===== src/rtl/iis_pkg.sv =====
// Shared definitions for the I2S receive path: sample width, channel codes,
// receiver FSM states and the bit-counter width helper.
package iis_pkg;

    localparam int IIS_DATA_W = 24;

    typedef enum logic {
        LEFT  = 1'b0,
        RIGHT = 1'b1
    } chan_e;

    typedef enum logic [1:0] {
        IDLE,
        ARM,
        SHIFT,
        HOLD
    } state_e;

    // Counter must be able to hold the value DATA_W itself.
    function automatic int cnt_width(input int w);
        return $clog2(w + 1);
    endfunction

    localparam int IIS_CNT_W = cnt_width(IIS_DATA_W);

endpackage


===== src/rtl/iis_edge_sync.sv =====
// Single-bit synchroniser into the system clock domain, plus a history flop
// that yields one-cycle rise/fall strobes on the synchronised value.
module iis_edge_sync #(
    parameter int SYNC_STAGES = 2
) (
    input  logic clk,
    input  logic rst,
    input  logic d,
    output logic q,
    output logic rise,
    output logic fall
);

    logic [SYNC_STAGES-1:0] sync;
    logic                   hist;

    always_ff @(posedge clk or posedge rst) begin
        if (rst) begin
            sync <= '0;
            hist <= 1'b0;
        end else begin
            sync <= {sync[SYNC_STAGES-2:0], d};
            hist <= sync[SYNC_STAGES-1];
        end
    end

    assign q    = sync[SYNC_STAGES-1];
    assign rise = q & ~hist;
    assign fall = ~q & hist;

endmodule


===== src/rtl/iis_read_logic.sv =====
// I2S receiver: oversamples bclk/lrclk/sdata_i in the system clock domain and
// delivers one left/right sample pair per frame with a single-cycle valid.
module iis_read_logic
    import iis_pkg::*;
#(
    parameter int DATA_W      = IIS_DATA_W,
    parameter int SYNC_STAGES = 2
) (
    input  logic              clk_100m,
    input  logic              rst,
    input  logic              en,
    input  logic              bclk,
    input  logic              lrclk,
    input  logic              sdata_i,
    output logic [DATA_W-1:0] ldata,
    output logic [DATA_W-1:0] rdata,
    output logic              valid,
    output logic              frame_err
);

    localparam int              CNT_W    = cnt_width(DATA_W);
    localparam logic [CNT_W-1:0] LAST_CNT = CNT_W'(DATA_W - 1);

    // Index 0 = bclk, 1 = lrclk, 2 = sdata_i; equal depth keeps them aligned.
    logic [2:0] pins, sync_q, sync_rise, sync_fall;
    assign pins = {sdata_i, lrclk, bclk};

    for (genvar i = 0; i < 3; i++) begin : g_sync
        iis_edge_sync #(.SYNC_STAGES(SYNC_STAGES)) u_sync (
            .clk  (clk_100m),
            .rst  (rst),
            .d    (pins[i]),
            .q    (sync_q[i]),
            .rise (sync_rise[i]),
            .fall (sync_fall[i])
        );
    end

    logic unused_sync;
    assign unused_sync = ^{sync_q[0], sync_rise[2:1], sync_fall};

    logic bclk_rise, lrclk_s, sdata_s;
    assign bclk_rise = sync_rise[0];
    assign lrclk_s   = sync_q[1];
    assign sdata_s   = sync_q[2];

    state_e            state;
    chan_e             chan;
    logic              lr_prev;
    logic              have_left;
    logic [CNT_W-1:0]  bit_cnt;
    logic [DATA_W-1:0] shreg, left_hold, word_next;
    logic              ch_change;

    assign ch_change = bclk_rise & (lrclk_s != lr_prev);
    assign word_next = {shreg[DATA_W-2:0], sdata_s};

    always_ff @(posedge clk_100m or posedge rst) begin
        if (rst) begin
            state     <= IDLE;
            chan      <= LEFT;
            lr_prev   <= 1'b0;
            have_left <= 1'b0;
            bit_cnt   <= '0;
            shreg     <= '0;
            left_hold <= '0;
            ldata     <= '0;
            rdata     <= '0;
            valid     <= 1'b0;
            frame_err <= 1'b0;
        end else begin
            valid     <= 1'b0;
            frame_err <= 1'b0;
            if (bclk_rise)
                lr_prev <= lrclk_s;

            if (!en) begin
                state     <= IDLE;
                bit_cnt   <= '0;
                shreg     <= '0;
                have_left <= 1'b0;
            end else if (bclk_rise) begin
                // The channel of the next word is the lrclk value at the edge.
                if (ch_change && state != ARM)
                    chan <= chan_e'(lrclk_s);

                case (state)
                    IDLE: if (ch_change) state <= ARM;
                    ARM: begin
                        shreg   <= {{(DATA_W-1){1'b0}}, sdata_s};
                        bit_cnt <= CNT_W'(1);
                        state   <= SHIFT;
                    end
                    SHIFT: begin
                        shreg   <= word_next;
                        bit_cnt <= bit_cnt + CNT_W'(1);
                        if (bit_cnt == LAST_CNT) begin
                            // LSB can coincide with the next slot's lrclk edge.
                            if (chan == LEFT) begin
                                left_hold <= word_next;
                                have_left <= 1'b1;
                            end else begin
                                if (have_left) begin
                                    ldata <= left_hold;
                                    rdata <= word_next;
                                    valid <= 1'b1;
                                end
                                have_left <= 1'b0;
                            end
                            state <= ch_change ? ARM : HOLD;
                        end else if (ch_change) begin
                            frame_err <= 1'b1;
                            have_left <= 1'b0;
                            bit_cnt   <= '0;
                            state     <= ARM;
                        end
                    end
                    HOLD: if (ch_change) state <= ARM;
                    default: state <= IDLE;
                endcase
            end
        end
    end

endmodule


===== config.mk =====
export PLATFORM = asap7
export DESIGN_NAME = iis_read_logic
export DESIGN_NICKNAME = d
export VERILOG_FILES = /design/src/rtl/iis_pkg.sv /design/src/rtl/iis_edge_sync.sv /design/src/rtl/iis_read_logic.sv
export SDC_FILE = /design/constraint.sdc
export NUM_CORES = 1
export LEC_CHECK = 0
export BUFFER_PORTS_ARGS = -buffer_cell BUFx3_ASAP7_75t_R
export CORE_AREA = 1 1 13.7 13.9
export CORNER = BC
export DETAILED_ROUTE_END_ITERATION = 6
export DIE_AREA = 0 0 14.7 14.9
export PLACE_DENSITY_LB_ADDON = 0.3
export SYNTH_ARGS = -nofsm -noshare
export SYNTH_HDL_FRONTEND = slang
export SYNTH_SLANG_ARGS = --single-unit

===== constraint.sdc =====
# times in ps, capacitances in fF
create_clock -name clk_100m -period 242 [get_ports clk_100m]
set_input_delay 48.4 -clock clk_100m [delete_from_list [all_inputs] [get_ports clk_100m]]
set_output_delay 48.4 -clock clk_100m [all_outputs]
set_load 1 [all_outputs]

Word level (Yosys, flattened, before mapping)
Cells that the tools add are included.
Storage, ports and cells
  input bits: 6
  logic and storage cells: 69
  register bits: 114
  output and inout bits: 50
Operators by class
  mux-type cells: 31
  bitwise logic cells: 4
  add/subtract/negate cells: 1
  equal/unequal tests: 10
  reductions and logical operators: 8
Operators with widths (count)
  23-bit 2-to-1 mux: 2
  23-bit one-hot mux with 2 select lines: 1
  5-bit 2-to-1 mux: 4
  1-bit 2-to-1 mux: 17
  2-bit 2-to-1 mux: 5
  5-bit one-hot mux with 2 select lines: 1
  2-bit by 1-bit inequality test with 1-bit output, second input constant: 3
  3-bit by 1-bit inequality test with 1-bit output, second input constant: 2
  2-bit one-hot mux with 3 select lines: 1
  3-bit AND reduction: 2
  6-bit AND reduction: 1
  5-bit by 1-bit adder with 5-bit output, second input constant: 1
  5-bit == test, second input constant: 1
  5-bit AND reduction: 1
  2-bit == test, second input constant: 2
  1-bit AND: 2
  2-bit by 1-bit == test with 1-bit output, second input constant: 1
  2-bit zero test: 1
  1-bit NOT: 2
  2-bit AND reduction: 1
  2-bit OR reduction: 1
  1-bit logical AND: 1
  1-bit inequality test: 1

Longest topological paths before layout
Gate-level depths: netlist (run 1).
  depth in word-level cells: 8
  mapped depth: 7

Cells and area by module
From an unflattened synthesis (run 1), not the netlist that was laid out.
Second synthesis, totals
  cell total of the unflattened synthesis: 500
  area total of the unflattened synthesis: 76.530 µm²
By module, submodules not included
  iis_read_logic: times used 1, cells an instance 473, area each 71.763 µm²
  iis_edge_sync: times used 3, cells an instance 9, area each 1.589 µm²

Worst setup path before layout (run 1)
No wires, ideal clock.
  path type: register to register
  start: register state[1]
  end: register ldata[10]
  setup time: 15.0 ps
  arrival time: 171.3 ps
  setup slack: 55.7 ps
  cell stages (with the launch flop): 7
  cell sequence: DFFASRHQNx1 -> INVx3 -> AND5x2 -> NAND3x1 -> BUFx6f -> BUFx6f -> AOI21x1
Between the ends
  word-level cells in the longest chain between the ends: 2
RTL lines
  from (decl): line iis_read_logic.sv:47  | state_e state;
  from (signal assigned): line iis_read_logic.sv:110  | state <= ch_change ? ARM : HOLD;
  2-bit == test: line iis_read_logic.sv:87  | case (state)
  6-bit AND reduction (no line)
  to (signal assigned): line iis_read_logic.sv:104  | ldata <= left_hold;
  to (decl): line iis_read_logic.sv:15  | output logic [DATA_W-1:0] ldata,
No other way between the ends.
A chain may end at the register's enable or synchronous reset.

Worst setup path after layout (run 1)
  start: register g_sync[0].u_sync.sync[1]
  end: register rdata[23]
Between the ends
  word-level cells in the longest chain between the ends: 2
RTL lines
  from (decl): line iis_edge_sync.sv:14  | logic [SYNC_STAGES-1:0] sync;
  from (signal assigned): line iis_edge_sync.sv:22  | sync <= {sync[SYNC_STAGES-2:0], d};
  1-bit AND: line iis_edge_sync.sv:28  | assign rise = q & ~hist;
  6-bit AND reduction (no line)
  to (signal assigned): line iis_read_logic.sv:105  | rdata <= word_next;
  to (decl): line iis_read_logic.sv:16  | output logic [DATA_W-1:0] rdata,
No other way between the ends.

==> results.cfg, run 1 <==
[sta]
drv_slew = 0
setup_viol_count_final = 0
post-route-min-period_ps = 219
worstMarginPinSlew_ps = 94.5
timing.final.crit_share_pct = 90.7
fmax_ghz = 4.56
hold_slack_ps = 4.42
rsz0062_at_grt = false
hold_viol = 0
skew_ps = 3.45
fin_setup_tns_ps = 0
max-slew-margin-rel_pct = 70.5

[grt]
gr-usage-m4_pct = 2.90
grt-ovfl-total = 0
grt_util_m3_pct = 16.9
grtUsagem2_pct = 18.7
grt_util_all_layers_pct = 8.38
top_usage_layer = M2
grt_first_pass_wirelength_um = 2360
grt_pass1_vias = 4810
grt_max_degree = 48

[synthesis]
syn-cell-area_um2 = 77.0
synth_ff_type = DFFASRHQNx1
synth_cell_types = 33
ys_seq_area_share_pct = 56.1
syn_area_per_cell_um2 = 0.163
synthArstFlopShare_pct = 100
ys_warn_count = 1
synth_top_area_share_pct = 56.1
ys_seq_elements = 114
synth_top_area_cell = DFFASRHQNx1
syn_inst = 471
synthTopCellsByArea = DFFASRHQNx1, AOI21x1, AND4x1, INVx1, OAI21x1

[final_layout]
fin_area_um2 = 94.4
fillers = 823
stdcell_count = 745
drive_gt1_share_pct = 20.3
seq_area_um2 = 43.2
final_nets = 644
multi_input_area_um2 = 27.3
area_growth_pct = 22.6
antennaDiodeCount = 0

[drt]
drt_iter0_markers = 129
vias_per_cell = 6.68
drc_errors = 0
wl_per_cell_um = 1.90
route.final.wire_length_um = 1420
vias = 4975
ant_nets = 0
firstDrtPassIters = 4

[clocking]
clock_latency_ps = 61
post-cts-setup-buffer-count = 0
root_buffer = BUFx4
clockBufferDepth = 2
cts_buffers = 17
clk_pin_slew_ps = 11
cts_tree = built
htreeDepth = 4
cts_resized = 0
cts_sinks = 114

[pwr]
powerDensity_nw_per_um2 = 17100
leakage_nw = 55.5
ir_worst_vdd_mv = 5.72

[worst_setup_path]
timing.rr.end = rdata[23]
r2r_setup_slack_ps = 23
critPathMaxFanout = 47
crit_arrival_ps = 272
crit_path_end_kind = register
r2r_cells = 5
critPathKind = reg -> reg
reg2reg_from = g_sync[0].u_sync.sync[1]
start_kind = register
critPathLaunch = g_sync[0].u_sync.sync[1]
worstPathRequired_ps = 295
crit_end = rdata[23]

[die]
die_y_um = 14.9
core_region_area_um2 = 160
die_x_um = 14.7
die-area_um2 = 219
initial_core_util_pct = 48.0
io_pins = 56
num_rows = 47

[placement]
dpl.cell_count = 707
placed_area_um2 = 87.9
place_congestion = 0.540
dp_hpwl_um = 998
port_buffers = 55

[run]
drv_cap = 0

[status]
status = finished, final reports clean

[worst_hold_path]
min_path_type = in -> async
kinds of logic after synthesis:
family                 synth area share [%]
XOR/XNOR                              0.833
other                                0.0568
flip-flops                             56.1
buffers and inverters                  8.60
AO/OA/AOI/OAI                          17.7
AND/OR/NAND/NOR                        16.6
synth_stat cells, drive strengths merged (3+ instances only):
cell type	count
OA21	3
OR3	30
AND2	4
AND4	76
AO32	4
AOI21	74
OAI21	24
INV	68
NAND2	4
AND3	6
BUF	42
DFFASRHQN	114
where the power goes:
part	switching (W)	internal (W)	total (W)
clock network	0.000299	0.000664	0.000963
registers	0.00000751	0.000551	0.000559
logic	0.0000669	0.0000201	0.0000871
timing repair:
action,CTS,global route
hold buffers,6,0
setup endpoints to repair,0,0
hold endpoints to repair,3,0
metal layers:
metal | wire, um | up-vias
M7 | 0 | -
M6 | 0 | 0
M5 | 38 | 0
M4 | 117 | 46
M3 | 742 | 257
M2 | 517 | 2811
M1 | - | 1861
sequential cells by signal (all words and copies together), names as in the netlist:
name,flops
state,2
bit_cnt,5
shreg,23
valid,1
ldata,24
frame_err,1
have_left,1
g_sync.u_sync.sync,6
chan,1
rdata,24
lr_prev,1
left_hold,24
g_sync.u_sync.hist,1
worst min path at each step:
stage / cells past startpoint / to / from
2_1_floorplan: 1 / g_sync[0].u_sync.sync[1] / g_sync[0].u_sync.sync[0]
3_3_place_gp: 1 / g_sync[1].u_sync.sync[1] / g_sync[1].u_sync.sync[0]
3_5_place_dp: 1 / g_sync[2].u_sync.sync[1] / g_sync[2].u_sync.sync[0]
4_1_cts: 2 / rdata[22] / rst
5_1_grt: 3 / g_sync[1].u_sync.sync[0] / lrclk
6_report: 2 / shreg[20] / rst
worst max-delay path: stages, from the launching register on:
cell and delay, ps:
DFFASRHQNx1 56, INVx3 19, AND5x2 46, BUFx6f 28, AND4x1 31, AOI21x1 8
cell type report:
type,instances,share of cell area (%)
sequential,114,45.8
multi-input combinational,246,28.9
timing repair buffer,77,7.54
clock buffer,28,6.04
tie,114,5.28
inverter,68,3.23
tap,94,2.90
clock inverter,4,0.324
cell usage in the layout (no fill, tap or decap), types with 2 or more instances in the layout:
cell         synthesis  routed
TIEHIx1              1     114
AND2x2               4       4
INVx3                2       5
AOI21x1             74      74
BUFx6f               4       8
BUFx3               10      63
XOR2x2               2       2
OAI22x1              2       2
DFFASRHQNx1        114     114
INVx1               66      65
AND4x1              76      76
BUFx8                0       4
AO32x1               4       4
AO21x1               2       2
OAI21x1             24      24
OA21x2               3       3
BUFx10               0      16
OR3x1               30      30
AND3x1               6       5
BUFx2               26       6
NAND2x1              4       4
BUFx12               0       7
XNOR2x2              2       2
stage by stage:
| stage | power, W | utilization [%] | setup WS, ps |
|---|---|---|---|
| floorplan | 0.000647 | - | 55.7 |
| global placement | 0.000653 | 54.8 | 33.7 |
| CTS | 0.00162 | 58.8 | 27.6 |
| detailed placement | 0.000654 | 54.8 | 31.0 |
| finish | 0.00161 | 58.8 | 22.6 |
| global route | 0.00165 | 58.8 | 16.4 |
(Power assumes the default switching activity.)
==> run 2: changes to the inputs <==
--- a/config.mk
+++ b/config.mk
@@ -6,10 +6,10 @@
 export NUM_CORES = 1
 export LEC_CHECK = 0
 export BUFFER_PORTS_ARGS = -buffer_cell BUFx3_ASAP7_75t_R
-export CORE_AREA = 1 1 13.7 13.9
+export CORE_AREA = 1.5 1.5 14.2 14.4
 export CORNER = BC
 export DETAILED_ROUTE_END_ITERATION = 6
-export DIE_AREA = 0 0 14.7 14.9
+export DIE_AREA = 0 0 15.7 15.9
 export PLACE_DENSITY_LB_ADDON = 0.3
 export SYNTH_ARGS = -nofsm -noshare
 export SYNTH_HDL_FRONTEND = slang
==> constraint.sdc (replaced) <==
# times in ps, capacitances in fF
create_clock -name clk_100m -period 285 [get_ports clk_100m]
set_input_delay 57 -clock clk_100m [delete_from_list [all_inputs] [get_ports clk_100m]]
set_output_delay 57 -clock clk_100m [all_outputs]
set_load 1 [all_outputs]
==> results.cfg, run 2 (synthesis results as in run 1) <==
[status]
status = finished, final reports clean

[sta]
skew_ps = 3.45
max-slew-margin-rel_pct = 59.5
fmax_ghz = 4.32
hold_viol = 0
fin_setup_tns_ps = 0
timing.final.crit_share_pct = 81.3
rsz0062_at_grt = false
worstMarginPinSlew_ps = 130
setup_viol_count_final = 0
drv_slew = 0
post-route-min-period_ps = 232

[clocking]
cts_tree = built
clock_latency_ps = 61
clk_pin_slew_ps = 10
htreeDepth = 4
cts_sinks = 114
cts_buffers = 17
root_buffer = BUFx4
clockBufferDepth = 2
cts_resized = 0

[drt]
firstDrtPassIters = 4
vias_per_cell = 6.79
route.final.wire_length_um = 1470
vias = 5041
drc_errors = 0
drt_iter0_markers = 133
ant_nets = 0
wl_per_cell_um = 1.99

[die]
die_x_um = 15.7
initial_core_util_pct = 48.0
die_y_um = 15.9
num_rows = 47
die-area_um2 = 250
core_region_area_um2 = 160
io_pins = 56

[worst_setup_path]
r2r_setup_slack_ps = 53
timing.rr.end = ldata[13]
reg2reg_from = bit_cnt[0]
cp_cell_sequence = NOR3x2 -> AND3x2 -> BUFx3 -> AND4x1 -> AOI21x1
critPathLaunch = bit_cnt[0]
crit_path_end_kind = register
critPathKind = reg -> reg
critPathMaxFanout = 39
cp_slowest_cell = DFFASRHQNx1
worstPathRequired_ps = 339
r2r_cells = 5
slowest_delay_ps = 58
start_kind = register
crit_end = ldata[13]
crit_arrival_ps = 285

[grt]
grt_first_pass_wirelength_um = 2450
grt_max_degree = 42
grt_util_all_layers_pct = 7.63
grt-ovfl-total = 0
grt_pass1_vias = 4873

[placement]
place_congestion = 0.539
port_buffers = 55
dp_hpwl_um = 1050

[pwr]
powerDensity_nw_per_um2 = 13600
power_w = 0.00127
ir_worst_vdd_mv = 4.68
leakage_nw = 54.1

[final_layout]
final_cell_mix = DFFASRHQNx1, TIEHIx1, AND4x1
top_regs = ldata x24, left_hold x24, rdata x24
final_nets = 642
antennaDiodeCount = 0
area_growth_pct = 21.0
drive_gt1_share_pct = 19.9

[worst_hold_path]
min_path_type = in -> reg

[run]
drv_cap = 0
## run 2: cell count changes in the layout (fill, tap and decap cells not counted), sizes merged
| cell | before | now |
|---|---|---|
| INV | 72 | 70 |
| BUF | 105 | 104 |
## run 2: layout make-up
| type | count | area (um^2) |
|---|---|---|
| clock buffers | 29 | 5.04 |
| clock inverters | 2 | 0.146 |
| fillers | 831 | 67.2 |
| inverters | 68 | 3.05 |
| multi-input cells | 246 | 27.3 |
| flip-flops and latches | 114 | 43.2 |
| well taps | 94 | 2.74 |
| tie cells | 114 | 4.99 |
| repair buffers | 75 | 6.75 |
## run 2: critical path: cells and delay by family, from the launching register on
kind                   cells  cell delay (ps)
AOI/OAI and AO/OA          1                8
DFF                        1               58
and+or+nand+nor            3              103
buffers and inverters      1               43
## run 2: metrics by stage
stage	instances	utilization [%]	instance area [um^2]	hold slack [ps]	setup WS (ps)
after CTS	742	58.1	93.2	4.82	57.3
after global routing	742	58.1	93.2	3.60	45.7
after global placement	708	54.7	87.8	31.1	63.5
after floorplan	584	-	81.9	30.8	17.2
final	742	58.1	93.2	6.86	53.4
after detailed placement	708	54.7	87.8	31.6	59.4
## run 2: report_power, final
part / internal [W] / switching [W]
clock: 0.000482 / 0.000239
combinational: 0.0000164 / 0.0000569
sequential: 0.000468 / 0.00000636
total: 0.000967 / 0.000302
## run 2: metal layers
| layer | GRT usage (%) | wire length (um) |
|---|---|---|
| M6 | 0 | 0 |
| M5 | 2.38 | 41 |
| M7 | 0 | 0 |
| M4 | 2.04 | 105 |
| M2 | 17.0 | 535 |
| M3 | 15.8 | 791 |
## run 2: worst min-delay path by stage
stage          slack (ps)                startpoint                  endpoint  depth (start not counted)
2_1_floorplan          31  g_sync[0].u_sync.sync[0]  g_sync[0].u_sync.sync[1]                          1
3_3_place_gp           31  g_sync[1].u_sync.sync[0]  g_sync[1].u_sync.sync[1]                          1
3_5_place_dp           32  g_sync[2].u_sync.sync[0]  g_sync[2].u_sync.sync[1]                          1
4_1_cts                 5                   sdata_i  g_sync[2].u_sync.sync[0]                          2
5_1_grt                 4                      bclk  g_sync[0].u_sync.sync[0]                          2
6_report                7                   sdata_i  g_sync[2].u_sync.sync[0]                          2
## run 2: timing repair
action	CTS	global route
setup endpoints to repair	0	0
endpoints found under the hold margin	3	0
hold buffers	3	0
setup buffers	0	0
==> run 3: changes to the inputs <==
==> constraint.sdc (replaced) <==
# times in ps, capacitances in fF
create_clock -name clk_100m -period 198 [get_ports clk_100m]
set_input_delay 39.6 -clock clk_100m [delete_from_list [all_inputs] [get_ports clk_100m]]
set_output_delay 39.6 -clock clk_100m [all_outputs]
set_load 1 [all_outputs]
==> results.cfg, run 3 (synthesis results as in run 1) <==
[drt]
wl_per_cell_um = 1.93
drc_errors = 0
ant_nets = 0
drt_iter0_markers = 131
route.final.wire_length_um = 1470
vias = 5153
firstDrtPassIters = 4
vias_per_cell = 6.78

[worst_setup_path]
timing.rr.end = rdata[19]
critPathMaxFanout = 18
worstPathRequired_ps = 243
r2r_cells = 5
crit_arrival_ps = 236
crit_buf_inv = 1
crit_family = simple AND/OR/NAND/NOR gates
crit_path_end_kind = register
cp_cell_sequence = NOR3x2 -> AND3x2 -> NAND3x2 -> BUFx6f -> AOI21x1
r2r_setup_slack_ps = 7
reg2reg_from = bit_cnt[1]
critPathKind = reg -> reg
start_kind = register
cp_slowest_cell = DFFASRHQNx1
slowest_delay_ps = 56

[sta]
drv_slew = 0
fmax_ghz = 5.23
setup_viol_count_final = 0
fin_setup_tns_ps = 0
rsz0062_at_grt = false
worstMarginPinSlew_ps = 126
max-slew-margin-rel_pct = 60.7
hold_viol = 0
post-route-min-period_ps = 191
timing.final.crit_share_pct = 96.5
skew_ps = 3.37

[final_layout]
drive_gt1_share_pct = 22.1
final_cell_mix = DFFASRHQNx1, TIEHIx1, AND4x1
stdcell_count = 760
area_growth_pct = 24.7
top_regs = ldata x24, left_hold x24, rdata x24
antennaDiodeCount = 0
final_nets = 662
fillers = 805

[pwr]
leakage_nw = 57.3
power_w = 0.00195
powerDensity_nw_per_um2 = 20300
ir_worst_vdd_mv = 6.52

[die]
die_x_um = 15.7
initial_core_util_pct = 48.0
io_pins = 56
num_rows = 47
core_region_area_um2 = 160
die_y_um = 15.9
die-area_um2 = 250

[grt]
grt_pass1_vias = 4841
grt_first_pass_wirelength_um = 2420
grt_util_all_layers_pct = 7.56
grt_max_degree = 49
grt-ovfl-total = 0

[clocking]
htreeDepth = 4
clk_pin_slew_ps = 10
root_buffer = BUFx4
clockBufferDepth = 2
post-cts-setup-buffer-count = 0
clock_latency_ps = 61
cts_buffers = 17
cts_sinks = 114
cts_tree = built

[placement]
dpl.cell_count = 720
port_buffers = 55
place_congestion = 0.547
dp_hpwl_um = 1060

[run]
drv_cap = 0

[worst_hold_path]
min_path_type = in -> async

[status]
status = finished, final reports clean
==> run 3: tightest hold or removal path, stage by stage <==
cell   delay (ps)
BUFx2          10
BUFx3          12
INVx2          27
==> run 3: how the worst max path moves through the flow <==
stage / from / slack [ps] / cells after the start / end
4_1_cts: state[1] / 8 / 6 / bit_cnt[2]
2_1_floorplan: state[1] / 12 / 6 / ldata[10]
3_5_place_dp: bit_cnt[1] / 11 / 5 / rdata[19]
6_report: bit_cnt[1] / 7 / 5 / rdata[19]
5_1_grt: bit_cnt[1] / 0.05 / 5 / rdata[23]
3_3_place_gp: bit_cnt[1] / 13 / 5 / rdata[22]
==> run 3: per-stage QoR <==
step	util (%)	cell area (um^2)	hold slack, ps	worst slack, ps
6_report	59.8	96.0	4.28	6.88
5_1_grt	59.8	96.0	1.94	0.0471
4_1_cts	59.8	96.0	3.31	7.91
3_5_place_dp	55.7	89.3	31.3	11.3
3_3_place_gp	55.7	89.3	31.0	12.6
2_1_floorplan	-	81.9	29.6	11.7
==> run 3: repair_timing <==
item | CTS | global route
hold endpoints to repair | 24 | 0
hold buffers | 11 | 0
endpoints found under the setup margin | 0 | 0
resized for setup | 0 | 0
==> run 3: power breakdown <==
group,internal [W],switching [W]
Combinational,0.0000316,0.0000859
Sequential,0.000674,0.00000690
Clock,0.000813,0.000340
==> run 3: routing by layer <==
layer  routed length [um]  part of all wire [%]  global-route usage (%)
M4                    117                   8.0                    2.43
M2                    532                    36                    16.2
M5                     36                   2.5                    2.22
M7                      0                     0                       0
M3                    783                    53                    16.0
M6                      0                     0                       0
==> run 3: final cells by class <==
class                           instances  area [um^2]  share of cell area, %
Sequential cell                       114         43.2                   45.0
Tap cell                               94         2.74                   2.86
Inverter                               68         3.05                   3.18
Multi-Input combinational cell        246         27.3                   28.4
Clock buffer                           29         5.82                   6.06
Tie cell                              114         4.99                   5.20
Timing Repair Buffer                   95         8.91                   9.28
